<file path="src/rtl/seg7_serial_capture.sv">
// seg7_serial_capture: oversampling receiver for the serial 7-segment link.
// Deserialises 64-bit frames, checks their length and decodes each segment byte to a hex digit.
module seg7_serial_capture #(
    parameter int SYNC_STAGES = 2
) (
    input  logic        clk,
    input  logic        rst,
    input  logic        seg_clk,
    input  logic        seg_sout,
    input  logic        SEG_PEN,
    input  logic        seg_clrn,
    output logic [31:0] hexs,
    output logic [7:0]  points,
    output logic [7:0]  digit_bad,
    output logic [63:0] raw,
    output logic        frame_valid,
    output logic        frame_err
);
    typedef enum logic [1:0] {IDLE, SHIFT, FULL, OVF} state_t;

    logic [SYNC_STAGES-1:0] clk_sync, sout_sync, pen_sync, clrn_sync;
    logic                   clk_prev, pen_prev;
    logic                   clk_rise, pen_rise, sout_s, clrn_s;

    state_t      state;
    logic [6:0]  bitcnt;
    logic [63:0] shreg, frame_q;
    logic        commit_q, err_q;

    logic [31:0] dec_hexs;
    logic [7:0]  dec_points, dec_bad;
    logic [4:0]  dec_digit;

    always_ff @(posedge clk) begin
        if (!rst) begin
            clk_sync  <= '0;
            sout_sync <= '0;
            pen_sync  <= '0;
            clrn_sync <= '0;
            clk_prev  <= 1'b0;
            pen_prev  <= 1'b0;
        end else begin
            clk_sync  <= {clk_sync[SYNC_STAGES-2:0], seg_clk};
            sout_sync <= {sout_sync[SYNC_STAGES-2:0], seg_sout};
            pen_sync  <= {pen_sync[SYNC_STAGES-2:0], SEG_PEN};
            clrn_sync <= {clrn_sync[SYNC_STAGES-2:0], seg_clrn};
            clk_prev  <= clk_sync[SYNC_STAGES-1];
            pen_prev  <= pen_sync[SYNC_STAGES-1];
        end
    end

    assign clk_rise = clk_sync[SYNC_STAGES-1] & ~clk_prev;
    assign pen_rise = pen_sync[SYNC_STAGES-1] & ~pen_prev;
    assign sout_s   = sout_sync[SYNC_STAGES-1];
    assign clrn_s   = clrn_sync[SYNC_STAGES-1];

    // Priority: link clear, then PEN, then a shift edge (a coincident edge is dropped).
    always_ff @(posedge clk) begin
        if (!rst) begin
            state    <= IDLE;
            bitcnt   <= '0;
            shreg    <= '0;
            frame_q  <= '0;
            commit_q <= 1'b0;
            err_q    <= 1'b0;
        end else begin
            commit_q <= 1'b0;
            err_q    <= 1'b0;
            if (!clrn_s) begin
                state  <= IDLE;
                bitcnt <= '0;
                shreg  <= '0;
            end else if (pen_rise) begin
                if (state == FULL) begin
                    commit_q <= 1'b1;
                    frame_q  <= shreg;
                end else begin
                    err_q <= 1'b1;
                end
                state  <= IDLE;
                bitcnt <= '0;
                shreg  <= '0;
            end else if (clk_rise) begin
                shreg <= {shreg[62:0], sout_s};
                case (state)
                    IDLE: begin
                        bitcnt <= 7'd1;
                        state  <= SHIFT;
                    end
                    SHIFT: begin
                        bitcnt <= bitcnt + 7'd1;
                        if (bitcnt == 7'd63) state <= FULL;
                    end
                    FULL: begin
                        bitcnt <= 7'd65;
                        state  <= OVF;
                    end
                    default: begin
                        bitcnt <= 7'd65;
                        state  <= OVF;
                    end
                endcase
            end
        end
    end

    function automatic logic [4:0] seg_decode(input logic [7:0] seg_byte);
        logic [6:0] lit;
        logic [4:0] res;
        lit = ~seg_byte[6:0];
        case (lit)
            7'h3F: res = 5'h00;
            7'h06: res = 5'h01;
            7'h5B: res = 5'h02;
            7'h4F: res = 5'h03;
            7'h66: res = 5'h04;
            7'h6D: res = 5'h05;
            7'h7D: res = 5'h06;
            7'h07: res = 5'h07;
            7'h7F: res = 5'h08;
            7'h6F: res = 5'h09;
            7'h77: res = 5'h0A;
            7'h7C: res = 5'h0B;
            7'h39: res = 5'h0C;
            7'h5E: res = 5'h0D;
            7'h79: res = 5'h0E;
            7'h71: res = 5'h0F;
            default: res = 5'h10;
        endcase
        return res;
    endfunction

    always_comb begin
        dec_hexs   = '0;
        dec_points = '0;
        dec_bad    = '0;
        dec_digit  = '0;
        for (int unsigned i = 0; i < 8; i++) begin
            dec_digit         = seg_decode(frame_q[8*i +: 8]);
            dec_hexs[4*i +: 4] = dec_digit[3:0];
            dec_bad[i]        = dec_digit[4];
            dec_points[i]     = ~frame_q[8*i+7];
        end
    end

    // Outputs trail the FSM decision by one cycle so decode works from a registered frame.
    always_ff @(posedge clk) begin
        if (!rst) begin
            hexs        <= '0;
            points      <= '0;
            digit_bad   <= '0;
            raw         <= '0;
            frame_valid <= 1'b0;
            frame_err   <= 1'b0;
        end else begin
            frame_valid <= commit_q;
            frame_err   <= err_q;
            if (commit_q) begin
                raw       <= frame_q;
                hexs      <= dec_hexs;
                points    <= dec_points;
                digit_bad <= dec_bad;
            end
        end
    end
endmodule

</file>
<file path="config.mk">
export PLATFORM = asap7
export DESIGN_NAME = seg7_serial_capture
export DESIGN_NICKNAME = d
export VERILOG_FILES = /design/src/rtl/seg7_serial_capture.sv
export SDC_FILE = /design/constraint.sdc
export NUM_CORES = 1
export LEC_CHECK = 0
export BUFFER_PORTS_ARGS = -buffer_cell BUFx2_ASAP7_75t_R
export CAP_MARGIN = 20
export CORE_AREA = 1 1 23.5 23.7
export CORNER = TC
export DETAILED_ROUTE_END_ITERATION = 16
export DIE_AREA = 0 0 24.5 24.7
export PLACE_DENSITY = 0.54
export SLEW_MARGIN = 25
export SYNTH_ARGS = -nofsm -noshare
export SYNTH_HDL_FRONTEND = slang
export SYNTH_SLANG_ARGS = --single-unit
</file>
<file path="constraint.sdc">
# times in ps, capacitances in fF
create_clock -name clk -period 360 [get_ports clk]
set_input_delay 72 -clock clk [delete_from_list [all_inputs] [get_ports clk]]
set_output_delay 72 -clock clk [all_outputs]
set_load 10 [all_outputs]
</file>
==> Word-level counts from Yosys, hierarchy flattened <==
Cells that the tools add are included.
{ "op_classes": {"n_addsub": 1, "eq_ne": 132, "n_mux": 13, "bitwise": 22, "reduce_logical": 5} }
{ "op_table": {"columns": ["op", "count"], "rows": [
  ["7-bit == test, second input constant", 96],
  ["5-bit case mux with 16 select lines", 8],
  ["7-bit by 6-bit == test with 1-bit output, second input constant", 17],
  ["7-bit by 3-bit == test with 1-bit output, second input constant", 16],
  ["7-bit NOT", 8],
  ["7-bit case mux with 2 select lines", 1],
  ["1-bit NOT", 12],
  ["7-bit by 1-bit adder with 7-bit output, second input constant", 1],
  ["3-bit AND reduction", 2],
  ["2-bit case mux with 2 select lines", 1],
  ["3-bit OR reduction", 1],
  ["1-bit AND", 2],
  ["2-bit by 1-bit == test with 1-bit output, second input constant", 1],
  ["2-bit == test, second input constant", 1],
  ["2-bit logical NOT", 1],
  ["1-bit 2-to-1 mux", 2],
  ["2-bit 2-to-1 mux", 1],
  ["2-bit inequality test, second input constant", 1],
  ["2-bit AND reduction", 1]
]} }
{ "totals": {"reg_bits": 263, "inputBits": 6} }

==> Logic depth before layout (Yosys ltp) <==
Gate-level depths: netlist of the first run.
{ "depth": {"word_depth": 3, "depth_mapped": 7, "ltp_nobuf": 6} }

==> Worst setup path after synthesis of the first run <==
No wires, ideal clock.
{ "synth_path": {"path_type": "flip-flop to flip-flop", "from": "register frame_q[56]", "to": "register hexs[28]", "setup_time_ps": 6.8, "t_arrival_ps": 258.3, "required_time_ps": 353.2, "slack_ps": 94.9, "stages_incl_launch_ff": 7, "period_less_slack_ps": 265.1, "cell_sequence": "DFFHQNx1 INVx1 AND5x1 AO21x1 AO32x1 OR4x1 OA211x2"} }
{ "synth_between": {"elab_chain_len": 3, "elab_cells_between_ends": 18} }
{ "synth_lines": {"columns": ["element", "line_no", "text"], "rows": [
  ["from (decl)", "27", "logic [63:0] shreg, frame_q;"],
  ["from (signal assigned)", "76", "frame_q <= shreg;"],
  ["7-bit NOT (*)", "110", "lit = ~seg_byte[6:0];"],
  ["7-bit == test (tied with other cells)", "111", "case (lit)"],
  ["5-bit case mux with 16 select lines (*)", "111", null],
  ["to (signal assigned)", "160", "hexs <= dec_hexs;"],
  ["to (decl)", "12", "output logic [31:0] hexs,"]
]} }
Mark *: on every way between the ends. The rest lies on a longest branch, timed or not.
A chain may end at the register's enable or synchronous reset.

==> Worst setup path after layout of the first run <==
{ "layout_path": {"from": "register state[0]", "to": "register frame_q[44]"} }
{ "layout_between": {"elab_chain_len": 2} }
{ "layout_lines": {"columns": ["element", "line_no", "text"], "rows": [
  ["from (decl)", "25", "state_t state;"],
  ["from (signal assigned)", "60", "state <= IDLE;"],
  ["from (signal assigned)", "70", "state <= IDLE;"],
  ["from (signal assigned)", "80", "state <= IDLE;"],
  ["2-bit == test", "74", "if (state == FULL) begin"],
  ["3-bit AND reduction (no line)", null, null]
]} }
No other way between the ends.

==> results of run 1 <==
## power by group
| part | internal [uW] | total [uW] | switching, uW |
|---|---|---|---|
| clock | 380 | 699 | 319 |
| sequential | 870 | 871 | 1.43 |
| combinational | 9.41 | 32.2 | 22.6 |
| total | 1260 | 1600 | 343 |
## routing by layer
metal	part of all wire [%]	wire length, um	up-vias
M7	0	0	-
M6	0	0	0
M5	2.3	80	0
M4	5.9	210	95
M3	46	1620	494
M2	46	1630	6855
M1	-	-	5002
## registers in the layout, summed over array words and instances, names as in the netlist, 7 cells and up
signal / count
bitcnt: 7
digit_bad: 8
frame_q: 64
hexs: 32
points: 8
raw: 64
shreg: 64
## stage by stage
stage	total power (uW)	setup WS [ps]
after detailed placement	932	53.1
after floorplan	927	94.9
after global placement	932	63.8
final	1600	1.43
after global routing	1640	24.6
after CTS	1620	54.8
## cell usage after synthesis, drive strengths merged (6+ instances only)
master | n | share of area [%]
DFFHQN | 263 | 42
INV | 250 | 6.1
OA211 | 237 | 15
NAND2 | 206 | 10
BUF | 122 | 5.2
AND3 | 65 | 3.2
AND4 | 44 | 2.5
AND2 | 37 | 1.9
AO21 | 31 | 1.5
NOR2 | 28 | 1.4
OR4 | 28 | 1.6
OA21 | 25 | 1.4
OR3 | 21 | 1.0
AND5 | 20 | 1.3
OR2 | 13 | 0.63
OR5 | 10 | 0.65
AO32 | 9 | 0.58
XOR2 | 7 | 0.62
AOI211 | 6 | 0.58
OAI22 | 6 | 0.48
## worst min-delay path, delay by kind of cell
| kind | cells | cell delay (ps) |
|---|---|---|
| AND/OR/NAND/NOR | 1 | 17 |
| buffers and inverters | 2 | 31 |
## area by class of cell
cell class              count  area [sq um]
clock buffers              25          6.42
clock inverters             5         0.510
fillers                  2497           308
inverters                 250          11.0
multi-input cells         812          83.4
flip-flops and latches    263          76.7
well taps                 166          4.84
repair buffers            150          12.0
## what timing repair did
item	in CTS	in global routing
gates resized for setup	0	0
hold buffers	1	3
hold endpoints to repair	1	3
## kinds of logic (layout without fill, tap and decap cells)
kind of cell	after synthesis	after routing	share of synthesized area (%)
xor gates and xnor gates	10	10	0.889
buffers and inverters	372	430	11.3
AOI/OAI and AO/OA	326	326	20.9
and+or+nand+nor	476	476	24.5
DFF	263	263	42.5
## worst paths after layout
kind / from / endpoint / slack, ps / cells after the start
max: state[0]$_SDFFE_PP0P_ / frame_q[44]$_SDFFE_PN0P_ / 1 / 4
min: seg_clk / clk_sync[0]$_SDFF_PN0_ / 20 / 3
max reg2reg: state[0]$_SDFFE_PP0P_ / frame_q[44]$_SDFFE_PN0P_ / 1 / 4
min reg2reg: pen_sync[0]$_SDFF_PN0_ / pen_sync[1]$_SDFF_PN0_ / 46 / 1
==> impl_results.md, run 1 <==
- Status: finished clean
- Final period utilization: roughly 100%
- DIE HEIGHT: 24.7 um
- Critical path, cell by cell: INVx1 -> OR4x1 -> BUFx6f -> OA211x2
- Final std cells w/o fill: between 1500 and 2000
- Tmin final: around 360 ps
- Slew HR: 6.54%
- Worst Path Class, Setup: flop to flop
- Top Ports: 120
- GR Util M2: between 10% and 20%
- CP endpoint kind: flop
- Hold crit path type: primary input to flop
- Placed Instances: 1637
- DR iter-0 viols: about 360
- Critical path's largest stage delay: a little over 80 ps
- MaxCap Viol Count: 0
- Nets: 1500
- Sum of negative setup slack: 0 ps
- Critical Path Start Type: flop
- Final core utilization: between 30% and 40%
- Total CTS buffers: 17
- GRT M4 Usage: approximately 1.5%
- Gr usage total: between 6 and 7%
- RSZ-0062 raised after global routing: no
- Grt total ovfl: 0
- Setup bufs post-CTS: 0
- Drt first pass iters: 4
- Cell count after synthesis: 1447
- Post-Syn Area per Cell: between 0.1 and 0.15 sq um
- Most frequent cells in the layout: DFFHQNx1, INVx1, OA211x2, NAND2x1, BUFx2
- GR Util M3: between 10% and 20%
- Mapped Nets: about 1500
- VDD IR-drop max: roughly 0.0034 V
- Area Growth Syn to Fin: 8.02%
- Fraction of layout cells with a size suffix above 1: 34.4%
- Primary FF master, synth: DFFHQNx1
- Clock Pin Slew Worst Setup and Hold Paths: between 15 and 20 ps
- Synth cell types: 39
- Tightest Pin Transition: 299 ps
- First-pass GRT wire length: 5630 um
- Seq cells post-synth: between 200 and 300
- Avg WL per Cell: about 2.1 um
- Die X: around 25 um
- Slowest stage cell, crit path: OA211x2
- Worst path bufs/invs: 2
- Post-DP HPWL: between 2000 and 2500 um
- Largest net degree at the start of global routing: ~110
- Final WL: 3540 um
- Drc violations: 0
- Vias in the first global route: 11100
- Peak Freq: about 2800 MHz
- Post-synth design cell area: about 180 sq um
- Yosys warning count: 1
- DP Area: between 150 and 200 sq um
- Async SR Flop Fraction: 0%
- Vias: around 12000
- Crit path max-delay family: compound AO/OA/AOI/OAI gates
- Busiest layer in global routing: M2
- Core area: just over 500 sq um
- CTS HTree Levels: 1
- Clk_skew: roughly 8.5 ps
- LEAKAGE: around 0.2 uW
- WP data arrival: roughly 430 ps
- Initial Utilization: between 30% and 40%
- Critical-path maximum fanout: about 110
- Max Root-Sink Buffers: 3
- Clock Latency Late Sink: between 80 and 90 ps
- Final Max Tran Viols: 0
- CTS tree: done
- Site Rows: 83
- DIE AREA: ~600 sq um
- Seq/Total Area, Yosys: between 40 and 50%
- IO buf count: ~120
- Clock Sinks: 263
- Design area: between 150 and 200 sq um
- Final hold violation count: 0
- Antenna diodes: 0
- Hold slack: between 15 and 20 ps
- CTS Root Cell: BUFx8
- Routed Antenna Nets: 0
- Commonest non-fill, non-tap cell in the layout: DFFHQNx1
- Count of final setup violators: 0
- Critical Path RT: ~440 ps
- Placer congestion estimate: 0.545
- Power Density: 8220 nW/um^2
- Vias per cell: ~7.4
No activity file was read; power rests on OpenSTA's default activity.
==> inputs of run 2 (changes only) <==
PLACE_DENSITY = 0.56   (was 0.54)
clock period = 303 ps   (was 360 ps; I/O delays follow)
==> impl_results.md, run 2 (synthesis results as in run 1) <==
- Drt first pass iters: 5 (+1)
- WL M4: 230 um (+9.5%)
- Max Root-Sink Buffers: 3 (unchanged)
- Cts hold-fix bufs: 4 (+3)
- Final period utilization: 91.8% (-7.8 points)
- DIE HEIGHT: 24.7 um (unchanged)
- Clk_skew: 9.11 ps (+0.598 ps)
- Multi-input combinational cell area: 83.4 sq um (unchanged)
- Critical Path Start Type: flop
- Die X: 24.5 um (unchanged)
- CTS tree: done
- Final Max Tran Viols: 0 (unchanged)
- Vias: 12500 (+0.63%)
- Hold Path Origin: seg_clk
- Nets: 1526 (+1.7%)
- Clock Latency Late Sink: 87 ps (about the same)
- VDD IR-drop max: 0.00391 V (+14%)
- DIE AREA: 605 sq um (unchanged)
- M2 wire length: 1590 um (-2.8%)
- Tmin final: 278 ps (-80.5 ps)
- Critical path, cell by cell: BUFx10 -> BUFx6f -> OR4x1 -> OA211x2
- CP endpoint kind: flop
- Hold crit path type: primary input to flop
- MaxCap Viol Count: 0 (unchanged)
- RSZ-0062 raised after global routing: no
- Status: finished clean
- Clock Pin Slew Worst Setup and Hold Paths: 19 ps (+2 ps)
- First-pass GRT wire length: 5710 um (+1.5%)
- Core area: 503 sq um (unchanged)
- Critical-path maximum fanout: 53 (-52%)
- Setup WS post-layout: 24.9 ps (+23.5 ps)
- Register area: 76.7 sq um (unchanged)
- CTS HTree Levels: 1 (unchanged)
- DR iter-0 viols: 352 (-0.85%)
- Clock Sinks: 263 (unchanged)
- Top Ports: 120 (unchanged)
- WP data arrival: 356 ps (-78 ps)
- Gr usage total: 6.98% (+0.091 points)
- Initial Utilization: 35.8% (unchanged)
- Tightest Pin Transition: 113 ps (-186 ps)
- Avg WL per Cell: 2.13 um (+0.33%)
- Site Rows: 83 (unchanged)
- Antenna diodes: 0 (unchanged)
- CTS Root Cell: BUFx8
- Count of final setup violators: 0 (unchanged)
- IO buf count: 119 (unchanged)
- Worst r2r src: commit_q$_SDFF_PN0_
- Grt total ovfl: 0 (unchanged)
- Vias in the first global route: 11400 (+2.2%)
- Critical path's largest stage delay: 76 ps (-6 ps)
- M3 WL: 1680 um (+3.8%)
- Sum of negative setup slack: 0 ps (unchanged)
- Post-DP HPWL: 2460 um (+3.3%)
- Fraction of layout cells with a size suffix above 1: 35.5% (+1.1 points)
- Most frequent cells in the layout: DFFHQNx1, INVx1, OA211x2, NAND2x1, BUFx2
- Slowest stage cell, crit path: DFFHQNx3
- Worst Path Class, Setup: flop to flop
- Filler cell count: 2474 (-0.92%)
- Routed Antenna Nets: 0 (unchanged)
- Final WL: 3610 um (+1.8%)
- Top Registers: frame_q x64, raw x64, shreg x64
- Drc violations: 0 (unchanged)
- Power Density: 9480 nW/um^2 (+15%)
- Slew HR: 64.7% (+58 points)
- Commonest non-fill, non-tap cell in the layout: DFFHQNx1
- Peak Freq: 3600 MHz (+29%)
- Vias per cell: 7.38 (-0.86%)
- Placer congestion estimate: 0.547 (+0.37%)
- Area Growth Syn to Fin: 9.28%
- Total CTS buffers: 17 (unchanged)
- Largest net degree at the start of global routing: 66 (-41%)
- LEAKAGE: 0.210 uW (+2.3%)
- Dpl ws: 32.2 ps (-20.9 ps)
- Worst path bufs/invs: 2 (unchanged)
- Setup bufs post-CTS: 0 (unchanged)
- Final hold violation count: 0 (unchanged)
- Post-CTS sizing: 0 (unchanged)
- Critical path origin: commit_q$_SDFF_PN0_
- Critical Path RT: 381 ps (-55 ps)
- Crit path max-delay family: buffers and inverters
-- run 2: area by class of cell --
class / count / area share [%]
Multi-Input combinational cell: 812 / 42.3
Clock buffer: 26 / 3.08
Inverter: 250 / 5.59
Clock inverter: 3 / 0.407
Sequential cell: 263 / 38.9
Tap cell: 166 / 2.45
Timing Repair Buffer: 176 / 7.29
-- run 2: worst paths after layout --
| kind | slack (ps) | cells after the start | endpoint |
|---|---|---|---|
| setup reg to reg | 25 | 4 | hexs[19]$_SDFFE_PN0P_ |
| hold / removal | 9 | 3 | clk_sync[0]$_SDFF_PN0_ |
| hold reg to reg | 46 | 1 | pen_sync[1]$_SDFF_PN0_ |
| setup / recovery | 25 | 4 | hexs[19]$_SDFFE_PN0P_ |
-- run 2: power breakdown --
part	switching, uW	total, uW	internal [uW]
Combinational	26.8	38.3	11.4
Sequential	1.75	1040	1030
Clock	378	797	419
-- run 2: stage by stage --
stage          instance area (sq um)  util (%)  std cells  power [uW]  hold WS [ps]
6_report                         197      39.2       1696        1870          8.67
5_1_grt                          197      39.2       1696        1920          2.59
4_1_cts                          197      39.2       1696        1890          6.02
3_5_place_dp                     190      37.8       1663        1110          49.3
3_3_place_gp                     190      37.8       1663        1110          49.4
2_1_floorplan                    180         -       1447        1100          48.9
-- run 2: worst reg2reg max path, delay by kind of cell, from the launching register on --
family	cells	stage delay, ps
buf+inv	2	111
compound gates	1	39
flops	1	76
simple gates	1	45
-- run 2: metal layers --
layer  global-route usage [%]  part of all wire (%)  up-vias
M2                       17.6                    44     6809
M4                       1.56                   6.4      119
M6                          0                     0        0
M7                          0                     0        -
M1                          -                     -     5053
M5                       1.52                   3.0        0
M3                       13.4                    47      543
==> inputs of run 3 (changes only) <==
CORE_AREA = 3 3 25.5 25.7   (was 1 1 23.5 23.7)
DIE_AREA = 0 0 28.5 28.7   (was 0 0 24.5 24.7)
==> impl_results.md, run 3 (synthesis results as in run 1) <==
- Post-CTS sizing: 0 (unchanged)
- Fraction of layout cells with a size suffix above 1: 35.6% (+0.13 points)
- Post-layout power: 1830 uW (-1.9%)
- Clk_skew: 7.64 ps (-1.47 ps)
- Critical path depth: 5 (+1)
- Slowest stage cell, crit path: DFFHQNx1
- Clock Sinks: 263 (unchanged)
- Clock Latency Late Sink: 87 ps (about the same)
- Vias in the first global route: 11200 (-1.7%)
- Gr usage total: 5.27% (-1.7 points)
- Setup bufs post-CTS: 0 (unchanged)
- Avg WL per Cell: 2.20 um (+3.3%)
- CP endpoint kind: flop
- Tmin final: 303 ps (+25.4 ps)
- Worst Path Class, Setup: flop to flop
- Routed Antenna Nets: 0 (unchanged)
- Area Growth Syn to Fin: 9.12%
- DR iter-0 viols: 407 (+16%)
- Placed Instances: 1665 (+0.12%)
- Commonest non-fill, non-tap cell in the layout: DFFHQNx1
- Post-DP HPWL: 2670 um (+8.4%)
- RSZ-0062 raised after global routing: no
- Crit path max-delay family: simple AND/OR/NAND/NOR gates
- Status: complete, but fails checks
- DIE AREA: 818 sq um (+35%)
- Core area: 503 sq um (unchanged)
- Drt first pass iters: 4 (-1)
- Count of final setup violators: 2 (+2)
- Failing checks: setup timing
- MaxCap Viol Count: 0 (unchanged)
- Critical Path Start Type: flop
- Final hold violation count: 0 (unchanged)
- Die X: 28.5 um (+16%)
- Antenna diodes: 0 (unchanged)
- Hold crit path type: primary input to flop
- Initial Utilization: 35.8% (unchanged)
- Total CTS buffers: 17 (unchanged)
- Worst-case reg-to-reg path depth: 5 (+1)
- Largest net degree at the start of global routing: 74 (+12%)
- Most frequent cells in the layout: DFFHQNx1, INVx1, OA211x2, NAND2x1, BUFx2
- Critical path, cell by cell: INVx1 -> OR4x1 -> BUFx24 -> NAND2x1 -> OA211x2
- Worst r2r src: state[0]$_SDFFE_PP0P_
- Vias per cell: 7.29 (-1.2%)
- CTS Root Cell: BUFx8
- Critical Path RT: 372 ps (-9 ps)
- CTS HTree Levels: 1 (unchanged)
- Site Rows: 83 (unchanged)
- Final core utilization: 39.1% (-0.058 points)
- Final WL: 3730 um (+3.4%)
- Hold Crit Depth: 3 (unchanged)
- Final period utilization: 100% (+8.4 points)
- Worst path bufs/invs: 2 (unchanged)
- Critical path origin: state[0]$_SDFFE_PP0P_
- Final Max Tran Viols: 0 (unchanged)
- Power Density: 9320 nW/um^2 (-1.8%)
- VDD IR-drop max: 0.00420 V (+7.4%)
- Setup WS post-layout: -0.485 ps (-25.4 ps)
- IO buf count: 119 (unchanged)
- Final std cells w/o fill: 1699 (+0.18%)
- First-pass GRT wire length: 5870 um (+2.8%)
- Nets: 1528 (+0.13%)
- Grt total ovfl: 0 (unchanged)
- Critical path's largest stage delay: 65 ps (-12 ps)
- Hold slack: 9.45 ps (+0.784 ps)
- Max Root-Sink Buffers: 3 (unchanged)
- Slew HR: 56.3% (-8.3 points)
- Peak Freq: 3300 MHz (-8.4%)
- DIE HEIGHT: 28.7 um (+16%)
- Top Registers: frame_q x64, raw x64, shreg x64
- Drc violations: 0 (unchanged)
- Vias: 12400 (-1.1%)
- Hold Path Origin: seg_clk
- Top Ports: 120 (unchanged)
- Critical-path maximum fanout: 62 (+17%)
- Placer congestion estimate: 0.574 (+4.8%)
- WP data arrival: 373 ps (+17 ps)
- Tightest Pin Transition: 140 ps (+26.7 ps)
- LEAKAGE: 0.211 uW (+0.30%)
- CTS tree: done
- Clock Pin Slew Worst Setup and Hold Paths: 17 ps (-3 ps)
==> run 3: cell count changes in the layout (fill, tap and decap cells not counted), moves of 2 or more <==
cell,delta
BUFx2,+2
BUFx3,+4
BUFx6f,-4
INVx3,+2
==> run 3: worst reg2reg max path, delay by kind of cell (launching register included) <==
| kind | cells | stage delay (ps) |
|---|---|---|
| buf+inv | 2 | 64 |
| flops | 1 | 65 |
| compound gates | 1 | 31 |
| simple gates | 2 | 127 |
==> run 3: final timing paths <==
| path | to | slack, ps |
|---|---|---|
| setup / recovery | frame_q[16]$_SDFFE_PN0P_ | -0.5 |
| hold / removal | clk_sync[0]$_SDFF_PN0_ | 9 |
| setup reg to reg | frame_q[16]$_SDFFE_PN0P_ | -0.5 |
| hold reg to reg | frame_err$_SDFF_PN0_ | 47 |
==> run 3: final cells by class <==
cell class                      count  area [sq um]
Inverter                          250          11.0
Tap cell                          166          4.84
Multi-Input combinational cell    812          83.4
Clock inverter                      5         0.481
Sequential cell                   263          76.7
Timing Repair Buffer              178          14.8
Fill cell                        2459           306
Clock buffer                       25          5.69
==> run 3: timing repair <==
item	4_1_cts	5_1_grt
hold endpoints to repair	4	0
hold buffers	4	0
endpoints found under the setup margin	0	0
==> run 3: routing by layer <==
metal  routed length (um)  vias to the layer above  part of all wire (%)  track usage (%)
M1                      -                     5058                     -                -
M2                   1630                     6677                    44             12.8
M3                   1740                      547                    47             10.3
M4                    269                      109                   7.2             1.53
M5                     94                        0                   2.5            0.884
M6                      0                        0                     0                0
M7                      0                        -                     0                0
==> run 3: power breakdown <==
| group | leakage [uW] | switching [uW] | internal [uW] | total [uW] |
|---|---|---|---|---|
| Clock | 0.00915 | 370 | 391 | 761 |
| Sequential | 0.0577 | 1.71 | 1030 | 1040 |
| Combinational | 0.144 | 26.4 | 11.5 | 38.1 |
| Total | 0.211 | 398 | 1440 | 1830 |
==> run 3: through the flow <==
step / area [sq um] / TNS, ps / worst slack, ps
6_report: 197 / -0.503 / -0.485
5_1_grt: 197 / 0 / 3.59
4_1_cts: 197 / 0 / 25.0
3_5_place_dp: 190 / 0 / 28.8
3_3_place_gp: 190 / 0 / 31.8
2_1_floorplan: 180 / 0 / 37.9
